### src/rtl/gpio_reg_pkg.sv
// GPIO register map: word offsets within the 32-byte window and register width.
package gpio_reg_pkg;

  localparam int GpioRegW  = 32;
  localparam int GpioAddrW = 5;

  localparam logic [GpioAddrW-1:0] GPIO_DATA_IN     = 5'h00;
  localparam logic [GpioAddrW-1:0] GPIO_DATA_OUT    = 5'h04;
  localparam logic [GpioAddrW-1:0] GPIO_DATA_OE     = 5'h08;
  localparam logic [GpioAddrW-1:0] GPIO_INTR_STATE  = 5'h0C;
  localparam logic [GpioAddrW-1:0] GPIO_INTR_ENABLE = 5'h10;
  localparam logic [GpioAddrW-1:0] GPIO_INTR_TEST   = 5'h14;

  // Highest implemented offset; anything above decodes as an error.
  localparam logic [GpioAddrW-1:0] GPIO_LAST_OFFSET = GPIO_INTR_TEST;

endpackage

### src/rtl/tlul_pkg.sv
// TL-UL channel definitions shared by hosts, crossbar and device responders.
package tlul_pkg;

  localparam int TL_AW  = 32;
  localparam int TL_DW  = 32;
  localparam int TL_AIW = 8;
  localparam int TL_DIW = 1;
  localparam int TL_SZW = 2;
  localparam int TL_DBW = TL_DW / 8;
  localparam int TL_AUW = 16;
  localparam int TL_DUW = 16;

  typedef enum logic [2:0] {
    PutFullData    = 3'h0,
    PutPartialData = 3'h1,
    ArithmeticData = 3'h2,
    LogicalData    = 3'h3,
    Get            = 3'h4,
    Intent         = 3'h5
  } tl_a_op_e;

  typedef enum logic [2:0] {
    AccessAck     = 3'h0,
    AccessAckData = 3'h1
  } tl_d_op_e;

  typedef struct packed {
    logic                a_valid;
    tl_a_op_e            a_opcode;
    logic [2:0]          a_param;
    logic [TL_SZW-1:0]   a_size;
    logic [TL_AIW-1:0]   a_source;
    logic [TL_AW-1:0]    a_address;
    logic [TL_DBW-1:0]   a_mask;
    logic [TL_DW-1:0]    a_data;
    logic [TL_AUW-1:0]   a_user;
    logic                d_ready;
  } tl_h2d_t;

  typedef struct packed {
    logic                d_valid;
    tl_d_op_e            d_opcode;
    logic [2:0]          d_param;
    logic [TL_SZW-1:0]   d_size;
    logic [TL_AIW-1:0]   d_source;
    logic [TL_DIW-1:0]   d_sink;
    logic [TL_DW-1:0]    d_data;
    logic [TL_DUW-1:0]   d_user;
    logic                d_error;
    logic                a_ready;
  } tl_d2h_t;

endpackage

### src/rtl/gpio_sync.sv
// Two-flop pin synchronizer plus a history flop for rising-edge detection.
module gpio_sync #(
  parameter int Width = 32
) (
  input  logic             i_clk,
  input  logic             i_rst,
  input  logic [Width-1:0] i_d,
  output logic [Width-1:0] o_sync,
  output logic [Width-1:0] o_rise
);

  logic [Width-1:0] r_sync1;
  logic [Width-1:0] r_sync2;
  logic [Width-1:0] r_prev;

  // Shift pins through sync1 -> sync2 -> prev; all cleared on reset.
  always_ff @(posedge i_clk) begin
    if (i_rst) begin
      r_sync1 <= '0;
      r_sync2 <= '0;
      r_prev  <= '0;
    end else begin
      r_sync1 <= i_d;
      r_sync2 <= r_sync1;
      r_prev  <= r_sync2;
    end
  end

  assign o_sync = r_sync2;
  assign o_rise = r_sync2 & ~r_prev;

endmodule

### src/rtl/tlul_gpio.sv
// TL-UL device responder for the GPIO block: register file, request decode,
// single-entry response register, pin synchronizer and level interrupt.
module tlul_gpio
  import tlul_pkg::*;
  import gpio_reg_pkg::*;
#(
  parameter int NumGpio = 32
) (
  input  logic               clk_i,
  input  logic               rst_i,
  input  tl_h2d_t            tl_i,
  output tl_d2h_t            tl_o,
  input  logic [NumGpio-1:0] gpio_i,
  output logic [NumGpio-1:0] gpio_o,
  output logic [NumGpio-1:0] gpio_oe_o,
  output logic               intr_o
);

  // Synchronized pins and their rising edges
  logic [NumGpio-1:0] w_data_in;
  logic [NumGpio-1:0] w_rise;

  gpio_sync #(.Width(NumGpio)) u_sync (
    .i_clk  (clk_i),
    .i_rst  (rst_i),
    .i_d    (gpio_i),
    .o_sync (w_data_in),
    .o_rise (w_rise)
  );

  // Register file
  logic [NumGpio-1:0] r_data_out;
  logic [NumGpio-1:0] r_data_oe;
  logic [NumGpio-1:0] r_intr_state;
  logic [NumGpio-1:0] r_intr_enable;
  logic               r_intr;

  // Response register
  logic               r_d_valid;
  tl_d_op_e           r_d_opcode;
  logic [TL_SZW-1:0]  r_d_size;
  logic [TL_AIW-1:0]  r_d_source;
  logic [TL_DW-1:0]   r_d_data;
  logic               r_d_error;

  // Decode
  logic                 w_a_ready;
  logic                 w_req;
  logic [GpioAddrW-1:0] w_offset;
  logic                 w_is_get;
  logic                 w_is_put;
  logic                 w_err;
  logic                 w_we;
  logic                 w_we_out;
  logic                 w_we_oe;
  logic                 w_we_state;
  logic                 w_we_enable;
  logic                 w_we_test;
  logic [GpioRegW-1:0]  w_bitmask;
  logic [NumGpio-1:0]   w_wmask;
  logic [NumGpio-1:0]   w_wdata;
  logic [GpioRegW-1:0]  w_rdata;

  logic [NumGpio-1:0]   w_data_out_next;
  logic [NumGpio-1:0]   w_data_oe_next;
  logic [NumGpio-1:0]   w_intr_enable_next;
  logic [NumGpio-1:0]   w_intr_state_next;

  // Fields the register block has no use for; address bits above the window
  // are routed by the crossbar.
  logic w_unused;
  assign w_unused = ^{tl_i.a_param, tl_i.a_user, tl_i.a_address[TL_AW-1:GpioAddrW]};

  assign w_a_ready = ~r_d_valid | tl_i.d_ready;
  assign w_req     = tl_i.a_valid & w_a_ready;
  assign w_offset  = tl_i.a_address[GpioAddrW-1:0];
  assign w_is_get  = (tl_i.a_opcode == Get);
  assign w_is_put  = (tl_i.a_opcode == PutFullData) | (tl_i.a_opcode == PutPartialData);

  // Unknown offset, misaligned word, unsupported opcode, or write to the RO input.
  assign w_err = (w_offset > GPIO_LAST_OFFSET)
               | (w_offset[1:0] != 2'b00)
               | ~(w_is_get | w_is_put)
               | (w_is_put & (w_offset == GPIO_DATA_IN));

  assign w_we        = w_req & w_is_put & ~w_err;
  assign w_we_out    = w_we & (w_offset == GPIO_DATA_OUT);
  assign w_we_oe     = w_we & (w_offset == GPIO_DATA_OE);
  assign w_we_state  = w_we & (w_offset == GPIO_INTR_STATE);
  assign w_we_enable = w_we & (w_offset == GPIO_INTR_ENABLE);
  assign w_we_test   = w_we & (w_offset == GPIO_INTR_TEST);

  // Byte enables expanded to bit enables; PutFull and PutPartial both honour them.
  for (genvar gi = 0; gi < TL_DBW; gi++) begin : g_mask
    assign w_bitmask[gi*8 +: 8] = {8{tl_i.a_mask[gi]}};
  end

  assign w_wmask = w_bitmask[NumGpio-1:0];
  assign w_wdata = tl_i.a_data[NumGpio-1:0] & w_wmask;

  assign w_data_out_next    = w_we_out    ? ((r_data_out    & ~w_wmask) | w_wdata) : r_data_out;
  assign w_data_oe_next     = w_we_oe     ? ((r_data_oe     & ~w_wmask) | w_wdata) : r_data_oe;
  assign w_intr_enable_next = w_we_enable ? ((r_intr_enable & ~w_wmask) | w_wdata) : r_intr_enable;

  // Per-bit interrupt state: a hardware edge or a test write outranks a W1C clear.
  for (genvar gi = 0; gi < NumGpio; gi++) begin : g_intr
    assign w_intr_state_next[gi] = w_rise[gi]
                                 | (w_we_test & w_wdata[gi])
                                 | (r_intr_state[gi] & ~(w_we_state & w_wdata[gi]));
  end

  // Read mux; unimplemented bits and the write-only test register return 0.
  always_comb begin
    w_rdata = '0;
    case (w_offset)
      GPIO_DATA_IN:     w_rdata = GpioRegW'(w_data_in);
      GPIO_DATA_OUT:    w_rdata = GpioRegW'(r_data_out);
      GPIO_DATA_OE:     w_rdata = GpioRegW'(r_data_oe);
      GPIO_INTR_STATE:  w_rdata = GpioRegW'(r_intr_state);
      GPIO_INTR_ENABLE: w_rdata = GpioRegW'(r_intr_enable);
      default:          w_rdata = '0;
    endcase
  end

  // Register file update and registered interrupt level.
  always_ff @(posedge clk_i) begin
    if (rst_i) begin
      r_data_out    <= '0;
      r_data_oe     <= '0;
      r_intr_state  <= '0;
      r_intr_enable <= '0;
      r_intr        <= 1'b0;
    end else begin
      r_data_out    <= w_data_out_next;
      r_data_oe     <= w_data_oe_next;
      r_intr_state  <= w_intr_state_next;
      r_intr_enable <= w_intr_enable_next;
      r_intr        <= |(r_intr_state & r_intr_enable);
    end
  end

  // Response register: capture on acceptance, hold while the host stalls.
  always_ff @(posedge clk_i) begin
    if (rst_i) begin
      r_d_valid  <= 1'b0;
      r_d_opcode <= AccessAck;
      r_d_size   <= '0;
      r_d_source <= '0;
      r_d_data   <= '0;
      r_d_error  <= 1'b0;
    end else if (w_req) begin
      r_d_valid  <= 1'b1;
      r_d_opcode <= w_is_get ? AccessAckData : AccessAck;
      r_d_size   <= tl_i.a_size;
      r_d_source <= tl_i.a_source;
      r_d_data   <= (w_is_get & ~w_err) ? w_rdata : '0;
      r_d_error  <= w_err;
    end else if (tl_i.d_ready) begin
      r_d_valid  <= 1'b0;
    end
  end

  // Drive the D channel; unused response fields are tied to zero.
  always_comb begin
    tl_o          = '0;
    tl_o.d_valid  = r_d_valid;
    tl_o.d_opcode = r_d_opcode;
    tl_o.d_size   = r_d_size;
    tl_o.d_source = r_d_source;
    tl_o.d_data   = r_d_data;
    tl_o.d_error  = r_d_error;
    tl_o.a_ready  = w_a_ready;
  end

  assign gpio_o    = r_data_out;
  assign gpio_oe_o = r_data_oe;
  assign intr_o    = r_intr;

endmodule

### config.mk
export PLATFORM = asap7
export DESIGN_NAME = tlul_gpio
export DESIGN_NICKNAME = d
export VERILOG_FILES = /design/src/rtl/gpio_reg_pkg.sv /design/src/rtl/tlul_pkg.sv /design/src/rtl/gpio_sync.sv /design/src/rtl/tlul_gpio.sv
export SDC_FILE = /design/constraint.sdc
export NUM_CORES = 1
export LEC_CHECK = 0
export BUFFER_PORTS_ARGS = -buffer_cell BUFx4_ASAP7_75t_R
export CAP_MARGIN = 10
export CORE_ASPECT_RATIO = 1.5
export CORE_MARGIN = 1
export CORE_UTILIZATION = 45
export CORNER = WC
export CTS_BUF_LIST = BUFx4_ASAP7_75t_R BUFx8_ASAP7_75t_R
export DETAILED_ROUTE_END_ITERATION = 10
export GPL_ROUTABILITY_DRIVEN = 0
export PLACE_DENSITY = 0.68
export REMOVE_ABC_BUFFERS = 1
export SLEW_MARGIN = 30
export SYNTH_ARGS = -nofsm -noshare
export SYNTH_HDL_FRONTEND = slang
export SYNTH_SLANG_ARGS = --single-unit
### constraint.sdc
# times in ps, capacitances in fF
create_clock -name clk_i -period 1160 [get_ports clk_i]
set_input_delay 116 -clock clk_i [delete_from_list [all_inputs] [get_ports clk_i]]
set_output_delay 116 -clock clk_i [all_outputs]
set_load 10 [all_outputs]
==> flow_summary.toml, run 1 <==
[worst_setup_path]
crit_cells = 6
cp_num_buf_inv = 2
crit_chain = "OA21x2 > BUFx5 > AND4x1 > BUFx2 > NAND2x1 > OA211x2"
cp-startpoint = "r_d_valid"
slowest_stage = "DFFHQNx1"
timing.rr.start = "r_d_valid"
crit_type = "reg -> reg"
critPathMaxStageDelay_ps = 95
r2r_slack_ps = 590
worstSetupStartpointType = "flop"
cp.arrival_ps = 682
endpoint_kind = "flop"
path_max_fanout = 49
ff2ff_path_depth = 6
cp.required_ps = 1272
path_delay_family = "buffers and inverters"

[cts]
cts_resized = 0
cts-root-buf = "BUFx8"
cts.clk_slew.worst_paths_ps = 23
hold_buffers = 0
cts_tree = "done"
cts_buffers = 31
cts_max_path_buffers = 3
clk-insertion-delay-late_ps = 122
cts.sinks = 270
cts_max_level = 1
cts_setup_buffers = 0

[logic_synthesis]
synth_area_per_cell_um2 = 0.135
synth_cells = 1350
mappedNetlistArea_um2 = 182
synth_cell_type_count = 29
synth_area_leaders = "DFFHQNx1 (43%), AOI221x1 (7.2%), OA211x2 (6.9%)"
synth_top_area_cell = "DFFHQNx1"
synth_top_area_share_pct = 43.3
yosysSeqAreaShare_pct = 43.3
yosysWarnings = 1
synth_seq_cells = 270

[hold_path]
hp-class = "in -> reg"
hold_start = "gpio_i[22]"
min_path_cells = 2

[route]
drt-total-wl_um = 4370
first_pass_iters = 4
drtIter0Drc = 288
via_per_inst = 7.60
wl_per_cell_um = 2.72
drc = 0
final_antenna_net_count = 0
vias = 12200

[power_and_ir_drop]
power_density_nw_per_um2 = 2210
leakage_nw = 2660
ir_worst_vdd_mv = 1.17

[global_routing]
grt_pass1_vias = 11400
grt_start_max_net_pins = 99
grt_pass1_wl_um = 6520
grt.overflow.total = 0
grt_usage_pct = 10.5

[timing]
rsz0062_at_grt = "false"
fin_crit_sh_pct = 49.2
fmax_ghz = 1.75
tns_ps = 0
slew_viol_final = 0
hold_violations = 0
relSlewSlack_pct = 30.7
fin_worst_skew_ps = 7.57
finalSetupViolations = 0
tightest_slew_ps = 222
period_needed_ps = 570

[die]
io_pins = 269
core-area_um2 = 398
die_x_um = 18.4
initial_core_util_pct = 45.7
die_h_um = 26.6
rows = 90
die_area_um2 = 490

[cells_and_area]
final_cell_area_um2 = 201
antenna_cells = 0
area_growth_pct = 10.6
drive_gt1_share_pct = 35.2
fin_nets = 1538
final_cell_mix = "DFFHQNx1 (270), BUFx4 (212), INVx1 (182)"
final_common_cell = "DFFHQNx1"

[place]
post_dp_cell_area_um2 = 191
numPortBuffers = 200
dpl.hpwl_um = 2830

[job]
cap_violations = 0

[run_status]
outcome = "finished, final reports clean"
==> sequential cells by signal (all words and copies together) (netlist names) <==
signal / count
gpio_o: 32
r_d_data: 32
r_d_valid: 1
intr_o: 1
r_d_size: 2
r_d_source: 8
u_sync.o_sync: 32
r_d_opcode: 1
r_intr_enable: 32
r_intr_state: 32
r_d_error: 1
u_sync.r_prev: 32
gpio_oe_o: 32
u_sync.r_sync1: 32
==> routing by layer <==
metal	track usage (%)	routed length, µm	vias to the layer above
M7	0	0	-
M4	3.30	464	133
M5	2.32	129	2
M6	0	6	0
M3	21.3	2110	794
M1	-	-	4598
M2	24.3	1660	6652
==> area by class of cell <==
class / instances / area (µm²)
Fill cell: 1999 / 197
Sequential cell: 270 / 78.7
Multi-Input combinational cell: 668 / 75.5
Timing Repair Buffer: 226 / 24.2
Inverter: 183 / 8.05
Clock buffer: 51 / 7.98
Tap cell: 180 / 5.25
Tie cell: 22 / 0.962
Clock inverter: 3 / 0.204
==> kinds of logic (layout without fill, tap and decap cells) <==
family,count (synthesis),after routing,share of synthesized area [%]
simple gates,312,312,15.3
other cells,1,22,0.0241
buf+inv,411,463,15.1
compound gates,356,356,26.3
flops,270,270,43.3
==> Yosys cell counts (all sizes together) <==
cell    number
AOI211       1
INV        183
OAI21        2
OAI22       16
BUF        228
AND4        10
OR3         35
NOR2       131
NOR3         1
OA21         4
AO21        96
AOI221      64
OA222       32
OR2         11
OR4          5
AND3         3
OA211      107
DFFHQN     270
NAND2       45
AOI21        1
AO221       32
AND2        64
AO211        1
OR5          7
TIELO        1
==> final timing paths <==
| check | endpoint |
|---|---|
| worst min-delay path | u_sync.r_sync1[22] |
| worst min register to register | u_sync.o_sync[24] |
| worst max register to register | gpio_oe_o[10] |
| worst max-delay path | gpio_oe_o[10] |
==> report_power, final <==
group          leakage [nW]  switching [mW]  total (mW)  internal [mW]
clock                   150          0.0752       0.178          0.102
combinational          1810          0.0222      0.0381         0.0141
sequential              707         0.00388       0.227          0.223
total                  2660           0.101       0.443          0.339
==> through the flow <==
stage / hold slack, ps / setup slack, ps / util (%) / std cells / total power, mW
after global routing: 26.1 / 569 / 50.5 / 1603 / 0.454
after CTS: 30.0 / 595 / 50.2 / 1599 / 0.444
after floorplan: 70.2 / 383 / - / 1143 / 0.255
after detailed placement: 72.1 / 553 / 48.2 / 1545 / 0.272
after global placement: 71.7 / 554 / 47.9 / 1541 / 0.271
final: 34.1 / 590 / 50.5 / 1603 / 0.443
(Power assumes the default switching activity.)
==> run 2: changes to the inputs <==
- ABC_AREA: default -> 1
- PLACE_DENSITY: 0.68 -> 0.7
- clock period: 1160 -> 508 ps (I/O delays scaled with it)
==> run 2 against run 1 <==
  * Via count is 14% higher
  * Clock skew decreased by 0.070 ps
  * Worst hold slack worse by 27 ps
  * Critical path type is now reg -> out
  * Largest cell class is now multi-input combinational cells
==> flow_summary.toml, run 2 <==
[route]
drt-total-wl_um = 4640
via_per_inst = 6.88
wl_m2_um = 1690
drc = 0
vias = 13900
final_antenna_net_count = 0
drtIter0Drc = 215
wl_per_cell_um = 2.29
m3WireLength_um = 2320
first_pass_iters = 4
dr_wl_m4_um = 464

[logic_synthesis]
synth_compound_area_share_pct = 28.0
async_flop_share_pct = 0
mappedNetlistArea_um2 = 199
synth_area_per_cell_um2 = 0.131
synth_seq_cells = 270
yosysSeqAreaShare_pct = 39.6
synth_comb_area_leader = "compound AO/OA/AOI/OAI gates"
synth_common_cells = "DFFHQNx1 (270), INVx1 (254), AOI21x1 (196)"
synth_simple_gate_area_share_pct = 20.9
synth_fa_ha_area_share_pct = 0
synth_area_leaders = "DFFHQNx1 (40%), AOI21x1 (11%), OAI21x1 (9.6%)"
synth_top_area_share_pct = 39.6
synth_cell_type_count = 23
synth_top_area_cell = "DFFHQNx1"
yosysWarnings = 1
synth_xor_area_share_pct = 0
synth_ff_type = "DFFHQNx1"
yosysMostFrequentCell = "DFFHQNx1"
synth_cells = 1520

[timing]
slew_viol_final = 0
hold_ws_ps = 7.49
fmax_ghz = 2.15
rsz0062_at_grt = "false"
relSlewSlack_pct = 35.6
fin_worst_skew_ps = 7.50
finalSetupViolations = 0
hold_violations = 0
tightest_slew_ps = 206
fin_crit_sh_pct = 91.5
period_needed_ps = 465

[hold_path]
hp-class = "in -> reg"
hold_start = "gpio_i[1]"

[die]
rows = 95
core-area_um2 = 439
initial_core_util_pct = 45.3
die_area_um2 = 532
die_x_um = 19.2
die_h_um = 27.8
io_pins = 269

[cts]
cts.sinks = 270
cts_max_path_buffers = 3
cts_buffers = 34
cts_setup_buffers = 0
clk-insertion-delay-late_ps = 115
cts_max_level = 2
cts-root-buf = "BUFx8"
cts.clk_slew.worst_paths_ps = 22
cts_tree = "done"

[worst_setup_path]
worstReg2RegEnd = "gpio_oe_o[12]"
critPathMaxStageDelay_ps = 85
crit_type = "reg -> out"
endpoint_kind = "primary output"
cp.required_ps = 457
path_max_fanout = 24
slowest_stage = "DFFHQNx1"
worstSetupStartpointType = "flop"
r2r_slack_ps = 54
cp-startpoint = "r_d_valid"
ff2ff_path_depth = 9
cp.arrival_ps = 414
crit_chain = "NOR2x1 > INVx2 > BUFx3 > BUFx4"
crit_end = "tl_o[0]"
timing.rr.start = "r_d_valid"

[place]
dp.cells = 1853
numPortBuffers = 200
dpl.hpwl_um = 3170
post_dp_cell_area_um2 = 220

[cells_and_area]
final_cell_mix = "DFFHQNx1 (270), INVx1 (248), BUFx4 (209)"
fin_cells = 2024
final_cell_area_um2 = 238
utilization_pct = 54.3
final_common_cell = "DFFHQNx1"
fin_nets = 1948
drive_gt1_share_pct = 28.8
area_growth_pct = 19.7
antenna_cells = 0

[run_status]
outcome = "finished, final reports clean"

[global_routing]
grt_start_max_net_pins = 55
grt_pass1_vias = 13200
grt.overflow.total = 0
grt_pass1_wl_um = 7050
grt_usage_pct = 10.5

[power_and_ir_drop]
leakage_nw = 3050
power_density_nw_per_um2 = 4460
ir_worst_vdd_mv = 1.73
totalPowerFinal_mw = 1.06

[job]
cap_violations = 0
==> run 2: cell count changes after synthesis, moves of 53 or more <==
| cell | delta |
|---|---|
| BUFx3 | -71 |
| OAI21x1 | +161 |
| INVx1 | +71 |
| OA211x2 | -107 |
| AOI221x1 | -64 |
| AOI21x1 | +195 |
| NAND3x1 | +99 |
| AO21x1 | -53 |
==> run 2: metrics by stage <==
stage	TNS, ps	setup slack [ps]
2_1_floorplan	-26481	-201
3_3_place_gp	0	49.2
3_5_place_dp	0	40.1
4_1_cts	0	1.90
5_1_grt	0	21.9
6_report	0	43.3
==> run 2: cell families after synthesis <==
logic type             Yosys count
buffers and inverters          388
other                            1
DFF                            270
and+or+nand+nor                378
AOI/OAI and AO/OA              483
==> run 2: worst max-delay path: cells and delay by family (launching register included) <==
| family | cells | cell delay (ps) |
|---|---|---|
| DFF | 1 | 85 |
| buffers and inverters | 3 | 175 |
| and+or+nand+nor | 1 | 30 |
==> run 2: where the power goes <==
group / internal [mW] / switching (mW)
clock network: 0.248 / 0.175
logic: 0.0474 / 0.0757
registers: 0.508 / 0.00620
==> run 2: layout make-up <==
cell class,instances,area [µm²]
Clock inverter,6,0.394
Multi-Input combinational cell,861,97.4
Tap cell,190,5.54
Tie cell,22,0.962
Inverter,258,11.4
Sequential cell,270,78.7
Fill cell,2273,201
Timing Repair Buffer,365,35.4
Clock buffer,52,8.37
==> run 2: worst min path at each step <==
stage / end / slack [ps] / cells after the start
3_3_place_gp: u_sync.o_sync[5] / 72 / 1
2_1_floorplan: gpio_o[0] / 42 / 1
3_5_place_dp: u_sync.o_sync[22] / 72 / 1
5_1_grt: u_sync.r_sync1[1] / 0.08 / 3
4_1_cts: u_sync.r_sync1[7] / 0.9 / 3
6_report: u_sync.r_sync1[1] / 7 / 3
==> run 2: per-layer routing <==
metal	track usage, %	up-vias	share of wire [%]
M2	22.8	7625	36
M7	0	-	0
M1	-	5426	-
M3	22.0	746	50
M5	2.70	0	3.5
M6	0	0	0
M4	3.53	136	10
==> run 2: what timing repair did <==
action / 4_1_cts / 5_1_grt
gates resized for setup: 0 / 1
endpoints found under the hold margin: 152 / 22
endpoints found under the setup margin: 0 / 1
hold buffers: 84 / 22
==> run 3: changes to the inputs <==
- SYNTH_HIERARCHICAL: default -> 1
- SYNTH_MINIMUM_KEEP_SIZE: default -> 0
==> run 3 against run 2 <==
  * Setup slack got worse by 11 ps
  * Register-to-register slack got worse by 8 ps
  * Clock skew increased by 1.4 ps
  * Largest cell class unchanged
==> flow_summary.toml, run 3 <==
[logic_synthesis]
synth_xor_area_share_pct = 0
synth_compound_area_share_pct = 26.4
synth_area_leaders = "DFFHQNx1 (38%), AOI21x1 (12%), OAI21x1 (9.0%)"
synth_top_area_cell = "DFFHQNx1"
mappedNetlistArea_um2 = 208
async_flop_share_pct = 0
synth_top_area_share_pct = 37.8
synth_simple_gate_area_share_pct = 23.3
synth_common_cells = "INVx1 (318), DFFHQNx1 (270), AOI21x1 (210)"
synth_fa_ha_area_share_pct = 0
yosysMostFrequentCell = "INVx1"
yosysWarnings = 33
synth_seq_cells = 270
synth_comb_area_leader = "compound AO/OA/AOI/OAI gates"
yosysSeqAreaShare_pct = 37.8
synth_cell_type_count = 26
synth_area_per_cell_um2 = 0.128
synth_ff_type = "DFFHQNx1"
synth_cells = 1632

[timing]
fin_crit_sh_pct = 93.6
slew_viol_final = 0
hold_violations = 0
tightest_slew_ps = 202
period_needed_ps = 476
fin_worst_skew_ps = 8.90
relSlewSlack_pct = 37.0
fmax_ghz = 2.10
finalSetupViolations = 0
rsz0062_at_grt = "false"

[power_and_ir_drop]
seqPwrFrac_pct = 50.0
ir_worst_vdd_mv = 1.83
p_int_mw = 0.772
leakage_nw = 3150
power_density_nw_per_um2 = 4190
switching_share_pct = 24.9
power.clock.fraction_pct = 37.2
p_sw_mw = 0.256
power_frac_comb_pct = 12.9
totalPowerFinal_mw = 1.03

[worst_setup_path]
path_max_fanout = 34
endpoint_kind = "primary output"
cp.required_ps = 457
r2r_slack_ps = 46
cp.arrival_ps = 425
worstSetupStartpointType = "flop"
crit_type = "reg -> out"

[cts]
cts_tree = "done"
cts.clk_slew.worst_paths_ps = 23
cts_setup_buffers = 0
cts-root-buf = "BUFx8"
cts_max_level = 1
cts_max_path_buffers = 3
cts_buffers = 31
cts.sinks = 270
clk-insertion-delay-late_ps = 122

[route]
drt-total-wl_um = 4740
vias = 14500
drc = 0
via_per_inst = 6.77
drtIter0Drc = 242
dr_wl_m4_um = 481
wl_m2_um = 1770
highest_layer = "M5"
final_antenna_net_count = 0
m3WireLength_um = 2370
first_pass_iters = 4
wl_per_cell_um = 2.21

[cells_and_area]
fin_nets = 2068
antenna_cells = 0
utilization_pct = 53.7
area_growth_pct = 18.3
final_cell_mix = "INVx1 (314), DFFHQNx1 (270), BUFx4 (215)"
final_common_cell = "INVx1"
drive_gt1_share_pct = 28.6

[die]
initial_core_util_pct = 45.4
die_x_um = 19.6
rows = 97
die_h_um = 28.3
io_pins = 269
die_area_um2 = 555
core-area_um2 = 458

[global_routing]
grt_pass1_wl_um = 7340
grt.overflow.total = 0
grt_start_max_net_pins = 53
grt_usage_pct = 10.4
grt_pass1_vias = 13800

[run_status]
outcome = "finished, final reports clean"

[job]
cap_violations = 0

[place]
numPortBuffers = 200
dpl.hpwl_um = 3240

[hold_path]
hp-class = "in -> reg"
## run 3: cells by family after synthesis
| family | Yosys count |
|---|---|
| buffers and inverters | 455 |
| and+or+nand+nor | 434 |
| AOI/OAI and AO/OA | 472 |
| other | 1 |
| DFF | 270 |
## run 3: metal layers
layer | track usage, % | vias up
M5 | 1.97 | 0
M1 | - | 5726
M3 | 21.9 | 756
M7 | 0 | -
M2 | 23.3 | 7903
M4 | 3.05 | 122
M6 | 0 | 0
## run 3: power groups by stage
stage	logic, mW	registers, mW	clock network, mW
final	0.133	0.516	0.383
after CTS	0.131	0.516	0.388
after floorplan	0.0620	0.531	0
after global routing	0.138	0.516	0.404
after global placement	0.118	0.532	0
after detailed placement	0.118	0.532	0
## run 3: final timing paths
path | end | from | depth (start not counted)
worst min-delay path | u_sync/r_sync1[31] | gpio_i[31] | 4
worst max-delay path | tl_o[0] | r_d_valid | 4
worst max register to register | r_intr_enable[5] | r_d_valid | 9
worst min register to register | u_sync/o_sync[31] | u_sync/r_sync1[31] | 1
## run 3: metrics by stage
step / cells / area [µm²] / worst slack [ps] / setup TNS, ps / hold slack, ps
finish: 2143 / 246 / 32.5 / 0 / 5.94
global route: 2143 / 246 / 8.08 / 0 / 0.434
CTS: 2138 / 245 / 11.3 / 0 / 0.00580
detailed placement: 1966 / 229 / -2.57 / -3.91 / 73.4
global placement: 1966 / 229 / 3.20 / 0 / 72.6
floorplan: 1518 / 197 / -493 / -50362 / 42.1
## run 3: area by class of cell
cell class	instances	area (µm²)
inverters	320	14.1
well taps	194	5.66
repair buffers	381	35.8
clock inverters	1	0.0583
tie cells	22	0.962
fillers	2436	212
clock buffers	49	7.48
multi-input cells	906	103
flip-flops and latches	270	78.7
## run 3: what timing repair did
| item | 4_1_cts | 5_1_grt |
|---|---|---|
| endpoints found under the hold margin | 157 | 3 |
| hold buffers | 122 | 3 |
| gates resized for setup | 0 | 1 |
| endpoints found under the setup margin | 0 | 1 |
## run 3: worst max-delay path, stage by stage (launching register included)
cell and delay, ps:
DFFHQNx1 85, NOR2x1 31, INVx2 16, BUFx4 83, BUFx4 85
